[src/rtl/lsu_pkg.sv]
// Shared definitions for the load/store unit: width codes, write strobes, FSM states
// and request decode helpers.
package lsu_pkg;

  localparam logic [2:0] F3_B  = 3'b000;
  localparam logic [2:0] F3_H  = 3'b001;
  localparam logic [2:0] F3_W  = 3'b010;
  localparam logic [2:0] F3_BU = 3'b100;
  localparam logic [2:0] F3_HU = 3'b101;

  localparam logic [2:0] WE_NONE = 3'b000;
  localparam logic [2:0] WE_WORD = 3'b001;
  localparam logic [2:0] WE_HALF = 3'b010;
  localparam logic [2:0] WE_BYTE = 3'b100;

  typedef enum logic [1:0] {
    StIdle  = 2'd0,
    StIssue = 2'd1,
    StWait  = 2'd2,
    StResp  = 2'd3
  } state_e;

  // Reserved width codes and unsigned stores are rejected like misaligned accesses.
  function automatic logic is_bad_req(input logic store, input logic [2:0] funct3,
                                      input logic [1:0] addr_lo);
    logic bad;
    case (funct3)
      F3_B:    bad = 1'b0;
      F3_H:    bad = addr_lo[0];
      F3_W:    bad = (addr_lo != 2'b00);
      F3_BU:   bad = store;
      F3_HU:   bad = store | addr_lo[0];
      default: bad = 1'b1;
    endcase
    return bad;
  endfunction

  function automatic logic [2:0] we_code(input logic [2:0] funct3);
    logic [2:0] we;
    case (funct3)
      F3_B, F3_BU: we = WE_BYTE;
      F3_H, F3_HU: we = WE_HALF;
      default:     we = WE_WORD;
    endcase
    return we;
  endfunction

endpackage

[src/rtl/lsu_extend.sv]
// Sign/zero extension of RAM read data according to the RV32I load width code.
module lsu_extend
  import lsu_pkg::*;
(
  input  logic [2:0]  funct3,
  input  logic [31:0] raw,
  output logic [31:0] result
);

  always_comb begin
    result = raw;
    case (funct3)
      F3_B:    result = {{24{raw[7]}}, raw[7:0]};
      F3_BU:   result = {24'd0, raw[7:0]};
      F3_H:    result = {{16{raw[15]}}, raw[15:0]};
      F3_HU:   result = {16'd0, raw[15:0]};
      default: result = raw;
    endcase
  end

endmodule

[src/rtl/lsu.sv]
// Load/store unit: one outstanding access, IDLE -> ISSUE -> (WAIT) -> RESP, with
// misaligned or reserved requests answered directly from IDLE with an error.
module lsu
  import lsu_pkg::*;
#(
  parameter int unsigned ADDR_W         = 32,
  parameter int unsigned IODEV_BASE_BIT = 29
) (
  input  logic              clk,
  input  logic              rst_n,
  input  logic              req_valid,
  output logic              req_ready,
  input  logic              req_store,
  input  logic [2:0]        req_funct3,
  input  logic [ADDR_W-1:0] req_addr,
  input  logic [31:0]       req_wdata,
  output logic              resp_valid,
  output logic [31:0]       resp_rdata,
  output logic              resp_err,
  output logic [ADDR_W-1:0] mem_addr,
  output logic [31:0]       mem_wdata,
  output logic [2:0]        mem_we,
  input  logic [31:0]       mem_rdata
);

  // I/O byte stores need no special handling; the RAM decodes the window bit itself.
  if (IODEV_BASE_BIT >= ADDR_W) begin : gen_param_check
    $error("IODEV_BASE_BIT must lie inside the address");
  end

  state_e            state_q;
  logic              store_q;
  logic [2:0]        funct3_q;
  logic [ADDR_W-1:0] addr_q;
  logic [31:0]       wdata_q;
  logic [31:0]       ext_data;
  logic              req_bad;

  assign req_ready = (state_q == StIdle) & rst_n;
  assign req_bad   = is_bad_req(req_store, req_funct3, req_addr[1:0]);
  assign mem_addr  = addr_q;
  assign mem_wdata = wdata_q;

  lsu_extend u_extend (
    .funct3 (funct3_q),
    .raw    (mem_rdata),
    .result (ext_data)
  );

  always_ff @(posedge clk or negedge rst_n) begin
    if (!rst_n) begin
      state_q    <= StIdle;
      store_q    <= 1'b0;
      funct3_q   <= 3'b000;
      addr_q     <= '0;
      wdata_q    <= 32'd0;
      mem_we     <= WE_NONE;
      resp_valid <= 1'b0;
      resp_err   <= 1'b0;
      resp_rdata <= 32'd0;
    end else begin
      unique case (state_q)
        StIdle: begin
          if (req_valid) begin
            store_q  <= req_store;
            funct3_q <= req_funct3;
            addr_q   <= req_addr;
            wdata_q  <= req_wdata;
            if (req_bad) begin
              resp_valid <= 1'b1;
              resp_err   <= 1'b1;
              state_q    <= StResp;
            end else begin
              // Strobe is registered here so it is visible during ISSUE only.
              mem_we  <= req_store ? we_code(req_funct3) : WE_NONE;
              state_q <= StIssue;
            end
          end
        end
        StIssue: begin
          mem_we <= WE_NONE;
          if (store_q) begin
            resp_valid <= 1'b1;
            state_q    <= StResp;
          end else begin
            state_q <= StWait;
          end
        end
        StWait: begin
          resp_rdata <= ext_data;
          resp_valid <= 1'b1;
          state_q    <= StResp;
        end
        StResp: begin
          resp_valid <= 1'b0;
          resp_err   <= 1'b0;
          resp_rdata <= 32'd0;
          state_q    <= StIdle;
        end
        default: state_q <= StIdle;
      endcase
    end
  end

endmodule
[config.mk]
export PLATFORM = asap7
export DESIGN_NAME = lsu
export DESIGN_NICKNAME = d
export VERILOG_FILES = /design/src/rtl/lsu_pkg.sv /design/src/rtl/lsu_extend.sv /design/src/rtl/lsu.sv
export SDC_FILE = /design/constraint.sdc
export NUM_CORES = 1
export LEC_CHECK = 0
export BUFFER_PORTS_ARGS = -buffer_cell BUFx3_ASAP7_75t_R
export CAP_MARGIN = 20
export CORE_ASPECT_RATIO = 1.4
export CORE_MARGIN = 3
export CORE_UTILIZATION = 35
export CORNER = BC
export DETAILED_ROUTE_END_ITERATION = 10
export PLACE_DENSITY = 0.7
export RECOVER_POWER = 25
export SLEW_MARGIN = 20
export SYNTH_ARGS = -nofsm -noshare
export SYNTH_HDL_FRONTEND = slang
export SYNTH_SLANG_ARGS = --single-unit
[constraint.sdc]
# times in ps, capacitances in fF
create_clock -name clk -period 280 [get_ports clk]
set_clock_uncertainty 5 [all_clocks]
set_input_delay 42 -clock clk [delete_from_list [all_inputs] [get_ports clk]]
set_output_delay 42 -clock clk [all_outputs]
set_load 2 [all_outputs]
# Word-level counts from Yosys, hierarchy flattened
# Cells that the tools add are included.
# word_totals
mem_bits_ro,0
ff_bits,107
latch_bits,0
in_bits,103
word_cells,55
mem_bits_rw,0
memories,0
# op_classes
n_shift,0
n_mul,0
mux,17
order_cmp,0
addsub,0
bitwise_logic,2
div_mod_pow,0
reduce_logical,13
eq_ne,14
# ops
op,n
case mux 32 bit (4 select lines),1
case mux 32 bit (2 select lines),1
"== test 3 bit, second input constant",4
case mux 3 bit (2 select lines),2
two-way mux 3 bit,3
AND reduction 3 bit,3
"inequality test 2 bit, second input constant",4
case mux 2 bit (4 select lines),1
nonzero test 2 bit,4
"== test 3 x 1 -> 1 bit, second input constant",2
zero test 3 bit,2
case mux 1 bit (5 select lines),1
"== test 2 bit, second input constant",2
two-way mux 1 bit,4
two-way mux 2 bit,2
case mux 1 bit (4 select lines),1
OR reduction 2 bit,2
"== test 3 x 2 -> 1 bit, second input constant",1
"== test 2 x 1 -> 1 bit, second input constant",1
zero test 2 bit,1
case mux 1 bit (2 select lines),1
AND reduction 2 bit,1
AND 1 bit,1
OR 1 bit,1

# Depth between registers and ports, before layout
# Gate-level depths: netlist of the first run.
# depth
ltp_word,7
depth_mapped,6
ltp_nobuf,4

# By module
# From an unflattened synthesis of the first run, not the netlist that was laid out.
# unflattened
hier_cells,474
hier_area_um2,71.413
# modules_own_cells
mod,cells_each,n_inst,area_per_inst_um2
lsu,430,1,66.747
lsu_extend,44,1,4.666

# Least setup slack after synthesis of the first run
# OpenSTA, ideal clock, no wires.
# synth_path
path_kind,register -> output
startpoint,reg state_q[1]
endpoint,out req_ready
stages_incl_launch_ff,4
path_buffers,2
slack_ps,120.9
arrival_time_ps,112.1
path_cell_list,DFFASRHQNx1 -> BUFx2 -> BUFx2 -> AND3x1
# synth_via
elab_chain_len,2
# synth_lines
element,line,source
"start, declared",lsu.sv:31,state_e state_q;
"start signal, assigned",lsu.sv:52,state_q <= StIdle;
"start signal, assigned",lsu.sv:72,state_q <= StResp;
"start signal, assigned",lsu.sv:76,state_q <= StIssue;
zero test 2 bit,lsu.sv:39,assign req_ready = (state_q == StIdle) & rst_n;
AND 1 bit,lsu.sv:39,
"end, declared",lsu.sv:12,"output logic req_ready,"
# Every way passes these cells.

# Worst setup path in the final report of the first run
# Same ends and word-level chain as after synthesis.

==> results of run 1 <==
## cell type report
| cell class | instances | area (um2) | area share |
|---|---|---|---|
| flip-flops and latches | 107 | 40.56 | 0.4012 |
| tie cells | 107 | 4.680 | 0.04629 |
| repair buffers | 287 | 24.13 | 0.2386 |
| well taps | 120 | 3.499 | 0.03461 |
| multi-input cells | 219 | 21.70 | 0.2146 |
| inverters | 108 | 4.724 | 0.04672 |
| clock buffers | 12 | 1.458 | 0.01442 |
| clock inverters | 4 | 0.3645 | 0.003605 |
## power by group
part	internal, uW	switching [uW]
clock network	140	197
registers	897	172
logic	742	678
## sequential cells by signal (all words and copies together), names as in the netlist
name and cells:
mem_addr 32, mem_wdata 32, resp_rdata 32, funct3_q 3, mem_we 3, state_q 2, resp_err 1, resp_valid 1
store_q 1
## what timing repair did
action                                 CTS  global route
endpoints found under the hold margin   79             0
hold buffers                            77             0
gates resized for setup                  0             0
## metal layers
metal  global-route usage  share of wire  vias up
M1                      -              -     2103
M2                 0.1156           0.31     2878
M3                 0.1097           0.41      421
M4                0.04790           0.18      121
M6                      0              0        2
M7                      0              0        -
M5                0.03738          0.094        2
## worst max-delay path: stages, from the launching register on
cell and delay [ps]:
DFFASRHQNx1 47, BUFx3 34, AND3x1 24, BUFx3 15
## per-stage QoR
step                      total power, uW  setup slack [ps]  instance area [um2]
after detailed placement             2493             79.61                93.76
after global routing                 2950             53.09                101.1
final                                2827             62.20                101.1
after global placement               2485             82.86                93.76
after floorplan                      2002             120.9                74.39
after CTS                            2854             56.95                101.2
## logic make-up (layout without fill, tap and decap cells)
| logic type | Yosys count | after routing | share of synthesized area |
|---|---|---|---|
| flip-flops | 107 | 107 | 0.5815 |
| AO/OA/AOI/OAI | 137 | 137 | 0.2059 |
| buffers and inverters | 134 | 411 | 0.1068 |
| AND/OR/NAND/NOR | 82 | 82 | 0.1051 |
| other | 1 | 107 | 0.0006271 |
## layout by cell type (no fill, tap or decap)
master	netlist	final
BUFx2	13	80
AND3x1	3	3
OR3x1	1	1
AO22x2	1	1
AO221x1	1	1
INVx4	0	1
INVx1	108	108
INVx5	0	2
DFFASRHQNx1	107	107
OA21x2	4	4
BUFx4	0	9
OR2x2	1	1
AND3x4	1	1
BUFx12	0	2
OR4x1	1	1
TIEHIx1	1	107
AO21x1	79	79
BUFx3	0	205
BUFx6f	9	3
AND2x2	3	3
NOR2x1	68	68
AO21x2	1	1
NAND2x1	3	3
AND4x2	1	1
AO22x1	48	48
INVx3	0	1
AO32x1	3	3
## path summary, 6_finish.rpt
path,start,end,slack [ps],cells after the start
worst max-delay path,state_q[1],req_ready,62,3
worst min-delay path,mem_rdata[2],resp_rdata[2],6,3
worst max register to register,state_q[0],resp_err,69,3
worst min register to register,mem_we[1],mem_we[1],43,2
max in group asynchronous,rst_n,mem_wdata[3],119,2
min in group asynchronous,rst_n,resp_valid,66,2
==> flow_summary.ini, run 1 <==
[outcome]
outcome = complete, but fails checks
failed_checks = capacitance limit, slew limit

[synth]
synth_area_per_cell_um2 = 0.1513
synth-main-ff-cell = DFFASRHQNx1
yosysSeqAreaShare = 0.5815
synth_common_cells = 108 x INVx1, 107 x DFFASRHQNx1, 79 x AO21x1, 68 x NOR2x1, 48 x AO22x1
synth_cells = 461
synth_most_common_cell = INVx1
async_reset_ff_frac = 1.000
yosys-top-cells-area = DFFASRHQNx1 58%, AO21x1 9.9%, AO22x1 9.0%, NOR2x1 8.5%, INVx1 6.8%
synth_top_area_frac = 0.5815
synth_area_um2 = 69.75
yosysTopAreaCell = DFFASRHQNx1
synthDistinctLibCells = 22
yosysWarnings = 1
ys_seq_elements = 107

[cts]
postCtsSetupBuffers = 0
cts_buffers = 9
clockBufferDepth = 2
insertion_delay_ps = 50
clk_pin_slew_ps = 24
cts_sinks = 107
root_buffer = BUFx4
htree_levels = 3
cts_tree = built

[routing]
antenna_left = 0
firstDrtPassIters = 3
drt_wl_total_um = 2105
route.vias.total = 5527
avgRoutedWirePerCell_um = 2.184
via_per_inst = 5.733
wl_m3_um = 866
drt-initial-drc-count = 133
drt-m2-wl_um = 663
dr_wl_m4_um = 376
drc = 0

[sta]
post-route-period-util = 0.7779
setup_viol = 0
fmax_mhz = 4591
layout_min_cycle_time_ps = 217.8
rsz0062_at_grt = no
hold_viol_final = 0
slew_headroom = -0.1566
worstMarginPinSlew_ps = 370.1
maxSlewViolCount = 108
whs_ps = 6.246
tns_ps = 0

[floorplanning]
dieArea_um2 = 407.0
initial_core_util = 0.3624
core_area_um2 = 192.5
die_w_um = 17.93
die_y_um = 22.70
ioPinCount = 205
num_rows = 60

[critical_path]
cp.required_ps = 233
startpoint_type = flip-flop
worstPathArrival_ps = 171
cp_max_fo = 38
endpoint_kind = output port
worst-setup-path-type = flip-flop to output port

[global_route]
grt_overflow = 0
grt_pass1_vias = 5337
grt_pass1_wl_um = 3113
grt_max_degree = 108
grt_usage = 0.06220

[power_and_ir_drop]
p_per_area_mw_per_mm2 = 27960
peakVddDrop_v = 0.006940
p_leak_uw = 0.04472

[cells_and_area]
utilization = 0.5254
fill_cells = 978
drive_gt1_frac = 0.3732
stdcell_count = 964
final_nets = 942
area_delta_synth_final_pct = 44.96
antenna_cells = 0

[place]
gp_congestion = 0.5340
hpwlAfterDp_um = 1626
dp_cells = 871
numPortBuffers = 204

[flow_run]
cap_violations = 1

[min_path]
hold_class = primary input to flip-flop
(Power assumes the default switching activity.)
==> run 2, diff against run 1 <==
clock period = 220 ps   (was 280 ps; I/O delays follow)
==> run 2 against run 1 <==
Compared with the run above:
- sequential share of layout area fell by 2.8 points
- register-to-register slack got worse by 28 ps
- core utilization rose by 3.9 points
- non-clock buffer count rose by 99
- global-route usage rose by 0.22 points
- critical endpoint unchanged
- sequential power rose by 27%
- the flow still finishes with violations (capacitance limit, slew limit)
- total power rose by 29%
- critical path type unchanged
- die area did not move
- critical path depth did not move
- flip-flop and latch count did not move
==> flow_summary.ini, run 2 (same netlist as run 1, synthesis figures left out) <==
[outcome]
outcome = complete, but fails checks
failed_checks = capacitance limit, slew limit

[critical_path]
worstPathArrival_ps = 176
cpMaxStageDelayCell = DFFASRHQNx1
slowest_delay_ps = 51
cp.required_ps = 182
startpoint_type = flip-flop
endpoint_kind = output port
critPathLaunch = state_q[1]
r2r_start = state_q[1]
worst-setup-path-type = flip-flop to output port
cp_max_fo = 37
path_cells = BUFx4f > AND3x1 > BUFx3

[cts]
cts_sinks = 107
insertion_delay_ps = 51
cts_buffers = 9
cts_tree = built
htree_levels = 3
clockBufferDepth = 2
postCtsSetupBuffers = 0
root_buffer = BUFx4
clk_pin_slew_ps = 23

[cells_and_area]
layout_commonest_cell = BUFx3
drive_gt1_frac = 0.4390
utilization = 0.5645
stdcell_count = 1063
area_delta_synth_final_pct = 55.77
final_cell_mix = 206 x BUFx3, 175 x BUFx2, 108 x INVx1
fill_cells = 938
fin_area_um2 = 108.7
final_nets = 1041
antenna_cells = 0

[floorplanning]
die_y_um = 22.70
die_w_um = 17.93
ioPinCount = 205
core_area_um2 = 192.5
num_rows = 60
initial_core_util = 0.3624
dieArea_um2 = 407.0

[sta]
setup_viol = 0
rsz0062_at_grt = no
tns_ps = 0
slew_headroom = -0.2231
post-route-period-util = 0.9705
fmax_mhz = 4684
worstMarginPinSlew_ps = 391.4
layout_min_cycle_time_ps = 213.5
hold_viol_final = 0
maxSlewViolCount = 108

[routing]
drc = 0
antenna_left = 0
drt_wl_total_um = 2193
route.vias.total = 6030
firstDrtPassIters = 3
drt-initial-drc-count = 87
avgRoutedWirePerCell_um = 2.063
via_per_inst = 5.673

[power_and_ir_drop]
p_int_uw = 2286
report.power.total_uw = 3652
switching_power_uw = 1367
peakVddDrop_v = 0.007381
p_comb_frac = 0.512
p_leak_uw = 0.04919
switching_share = 0.3741
seqPwrFrac = 0.372
p_per_area_mw_per_mm2 = 33620
pwr-share-clk = 0.116

[min_path]
holdCritStartpoint = req_funct3[2]
hold_class = primary input to flip-flop

[place]
dp_cells = 874
hpwlAfterDp_um = 1646
gp_congestion = 0.5494
numPortBuffers = 204
post_dp_cell_area_um2 = 94.08

[global_route]
grt_max_degree = 108
top_usage_layer = M3
grtUsagem3 = 0.1198
grt_pass1_vias = 5898
grt_use_m4 = 0.04714
grtUsagem2 = 0.1160
grt_pass1_wl_um = 3275
grt_usage = 0.06442
grt_overflow = 0

[flow_run]
cap_violations = 1
==> run 2: cell count changes in the layout (fill, tap and decap cells not counted), sizes merged <==
cell	delta
BUF	+98
CKINVDC	+1
==> run 2: cell type report <==
class | instances | area, um2 | share of cell area
tap | 120 | 3.499 | 0.03221
clock inverter | 5 | 0.7436 | 0.006844
clock buffer | 11 | 1.268 | 0.01167
inverter | 108 | 4.724 | 0.04348
timing repair buffer | 386 | 31.48 | 0.2897
multi-input combinational | 219 | 21.70 | 0.1997
sequential | 107 | 40.56 | 0.3733
tie | 107 | 4.680 | 0.04308
==> run 2: worst paths after layout <==
kind / endpoint / slack, ps / cells past startpoint
worst max-delay path: req_ready / 6 / 3
worst min-delay path: funct3_q[2] / 2 / 3
worst max register to register: mem_addr[12] / 41 / 4
worst min register to register: mem_we[2] / 42 / 2
max in group asynchronous: mem_addr[5] / 53 / 3
min in group asynchronous: resp_rdata[29] / 64 / 3
==> run 2: stage by stage <==
stage	worst slack (ps)	hold slack, ps
CTS	1.944	0.1668
global placement	54.26	41.43
finish	6.492	2.145
global route	0.06398	0.2726
detailed placement	51.11	41.80
floorplan	64.79	11.10
==> run 2: critical path: cells and delay by family (launching register included) <==
family        cells  cell delay (ps)
simple gates      1               24
flops             1               51
buf+inv           2               40
==> run 2: power by group through the flow <==
stage / Sequential, uW / Clock, uW / Combinational (uW)
after floorplan: 1350 / 0 / 1200
after global placement: 1370 / 0 / 1800
after detailed placement: 1370 / 0 / 1820
after CTS: 1350 / 431 / 1890
after global routing: 1380 / 446 / 1980
final: 1360 / 425 / 1870
==> run 2: layer usage <==
layer / routed length, um / up-vias / part of all wire
M1: - / 2301 / -
M4: 366 / 107 / 0.17
M6: 0 / 2 / 0
M7: 0 / - / 0
M2: 677 / 3198 / 0.31
M5: 203 / 2 / 0.093
M3: 945 / 420 / 0.43
==> run 2: repair_timing <==
action,4_1_cts,5_1_grt
endpoints found under the hold margin,104,4
gates resized for setup,0,1
endpoints found under the setup margin,0,1
hold buffers,172,1
==> run 3, diff against run 2 <==
MAX_ROUTING_LAYER = M5   (was unset)
==> run 3 against run 2 <==
Compared with the run above:
- the flow still finishes with violations (capacitance limit, slew limit)
- global-route usage increased by 2.0 points
- via count fell by 0.40%
- wire length grew 0.96%
- final cell count up 0.47%
- critical endpoint unchanged
==> flow_summary.ini, run 3 (same netlist as run 1, synthesis figures left out) <==
[global_route]
grt_max_degree = 108
grt_usage = 0.08412
grt_pass1_vias = 5648
grt_overflow = 0
grt_pass1_wl_um = 3259

[routing]
firstDrtPassIters = 4
drt-initial-drc-count = 140
drt_wl_total_um = 2214
antenna_left = 0
avgRoutedWirePerCell_um = 2.073
drc = 0
route.vias.total = 6006
via_per_inst = 5.624

[cells_and_area]
layout_commonest_cell = BUFx3
area_delta_synth_final_pct = 56.31
final_nets = 1046
antenna_cells = 0
stdcell_count = 1068
final_cell_mix = 206 x BUFx3, 180 x BUFx2, 108 x INVx1
fin_area_um2 = 109.0
drive_gt1_frac = 0.4420

[place]
post_dp_cell_area_um2 = 94.08
numPortBuffers = 204
dp_cells = 874
gp_congestion = 0.5965
hpwlAfterDp_um = 1655

[sta]
layout_min_cycle_time_ps = 208.2
hold_viol_final = 0
rsz0062_at_grt = no
maxSlewViolCount = 108
slew_headroom = -0.1323
fmax_mhz = 4802
setup_viol = 0
post-route-period-util = 0.9465
tns_ps = 0
worstMarginPinSlew_ps = 362.3

[outcome]
failed_checks = capacitance limit, slew limit
outcome = complete, but fails checks

[critical_path]
crit_family = flip-flops
cpMaxStageDelayCell = DFFASRHQNx1
worst-setup-path-type = flip-flop to output port
endpoint_kind = output port
path_buf_inv = 2
startpoint_type = flip-flop
slowest_delay_ps = 53
cp.required_ps = 182
path_cells = BUFx6f > AND3x1 > BUFx3
worstPathArrival_ps = 170
cp_max_fo = 37

[floorplanning]
ioPinCount = 205
core_area_um2 = 192.5
dieArea_um2 = 407.0
die_y_um = 22.70
initial_core_util = 0.3624
die_w_um = 17.93
num_rows = 60

[cts]
clockBufferDepth = 2
cts_buffers = 9
cts_sinks = 107
root_buffer = BUFx4
clk_pin_slew_ps = 28
htree_levels = 3
cts_tree = built
insertion_delay_ps = 53

[power_and_ir_drop]
peakVddDrop_v = 0.007613
p_per_area_mw_per_mm2 = 33580
p_leak_uw = 0.04946

[min_path]
hold_class = primary input to flip-flop

[flow_run]
cap_violations = 1
-- run 3: changes by cell type in the layout (fill, tap and decap cells not counted) --
cell	delta
BUFx8	-2
BUFx2	+5
BUFx12	+1
BUFx6f	+1
BUFx4f	-1
INVx5	+1
-- run 3: tightest hold or removal path, stage by stage --
cell and delay [ps]:
BUFx2 11, BUFx3 14, AO21x1 15
-- run 3: area by class of cell --
class | count | area (um2)
fillers | 915 | 83.43
flip-flops and latches | 107 | 40.56
well taps | 120 | 3.499
repair buffers | 391 | 31.87
clock inverters | 6 | 0.8456
clock buffers | 10 | 1.152
multi-input cells | 219 | 21.70
inverters | 108 | 4.724
tie cells | 107 | 4.680
-- run 3: where the power goes --
| group | switching, uW | internal, uW | total (uW) |
|---|---|---|---|
| clock | 272 | 154 | 426 |
| sequential | 218 | 1140 | 1360 |
| combinational | 887 | 988 | 1880 |
-- run 3: layer usage --
layer / vias up / wire length, um / track usage / part of all wire
M5: 0 / 165 / 0.02843 / 0.075
M2: 3189 / 732 / 0.1252 / 0.33
M6: 0 / 0 / - / 0
M4: 98 / 330 / 0.03957 / 0.15
M7: - / 0 / - / 0
M1: 2311 / - / - / -
M3: 408 / 986 / 0.1245 / 0.45
-- run 3: path summary, 6_finish.rpt --
kind,startpoint,to,slack [ps],cells after the start
setup / recovery,state_q[1],req_ready,12,3
hold / removal,req_funct3[0],funct3_q[0],4,3
setup reg to reg,state_q[1],mem_addr[18],33,4
hold reg to reg,mem_we[0],mem_we[0],42,2
max in group asynchronous,rst_n,mem_wdata[28],68,3
min in group asynchronous,rst_n,resp_rdata[27],62,3
-- run 3: what timing repair did --
item,in CTS,in global routing
setup buffers,0,0
hold endpoints to repair,104,8
hold buffers,173,5
resized for setup,0,3
endpoints found under the setup margin,0,1
-- run 3: per-stage QoR --
step	hold slack, ps	util	total power [uW]	worst slack (ps)
6_report	4.361	0.5665	3661	11.77
5_1_grt	1.650	0.5665	3807	4.884
4_1_cts	0.03927	0.5648	3679	0.9921
3_5_place_dp	41.89	0.4889	3189	48.19
3_3_place_gp	41.46	0.4889	3175	50.28
2_1_floorplan	11.10	-	2548	64.79
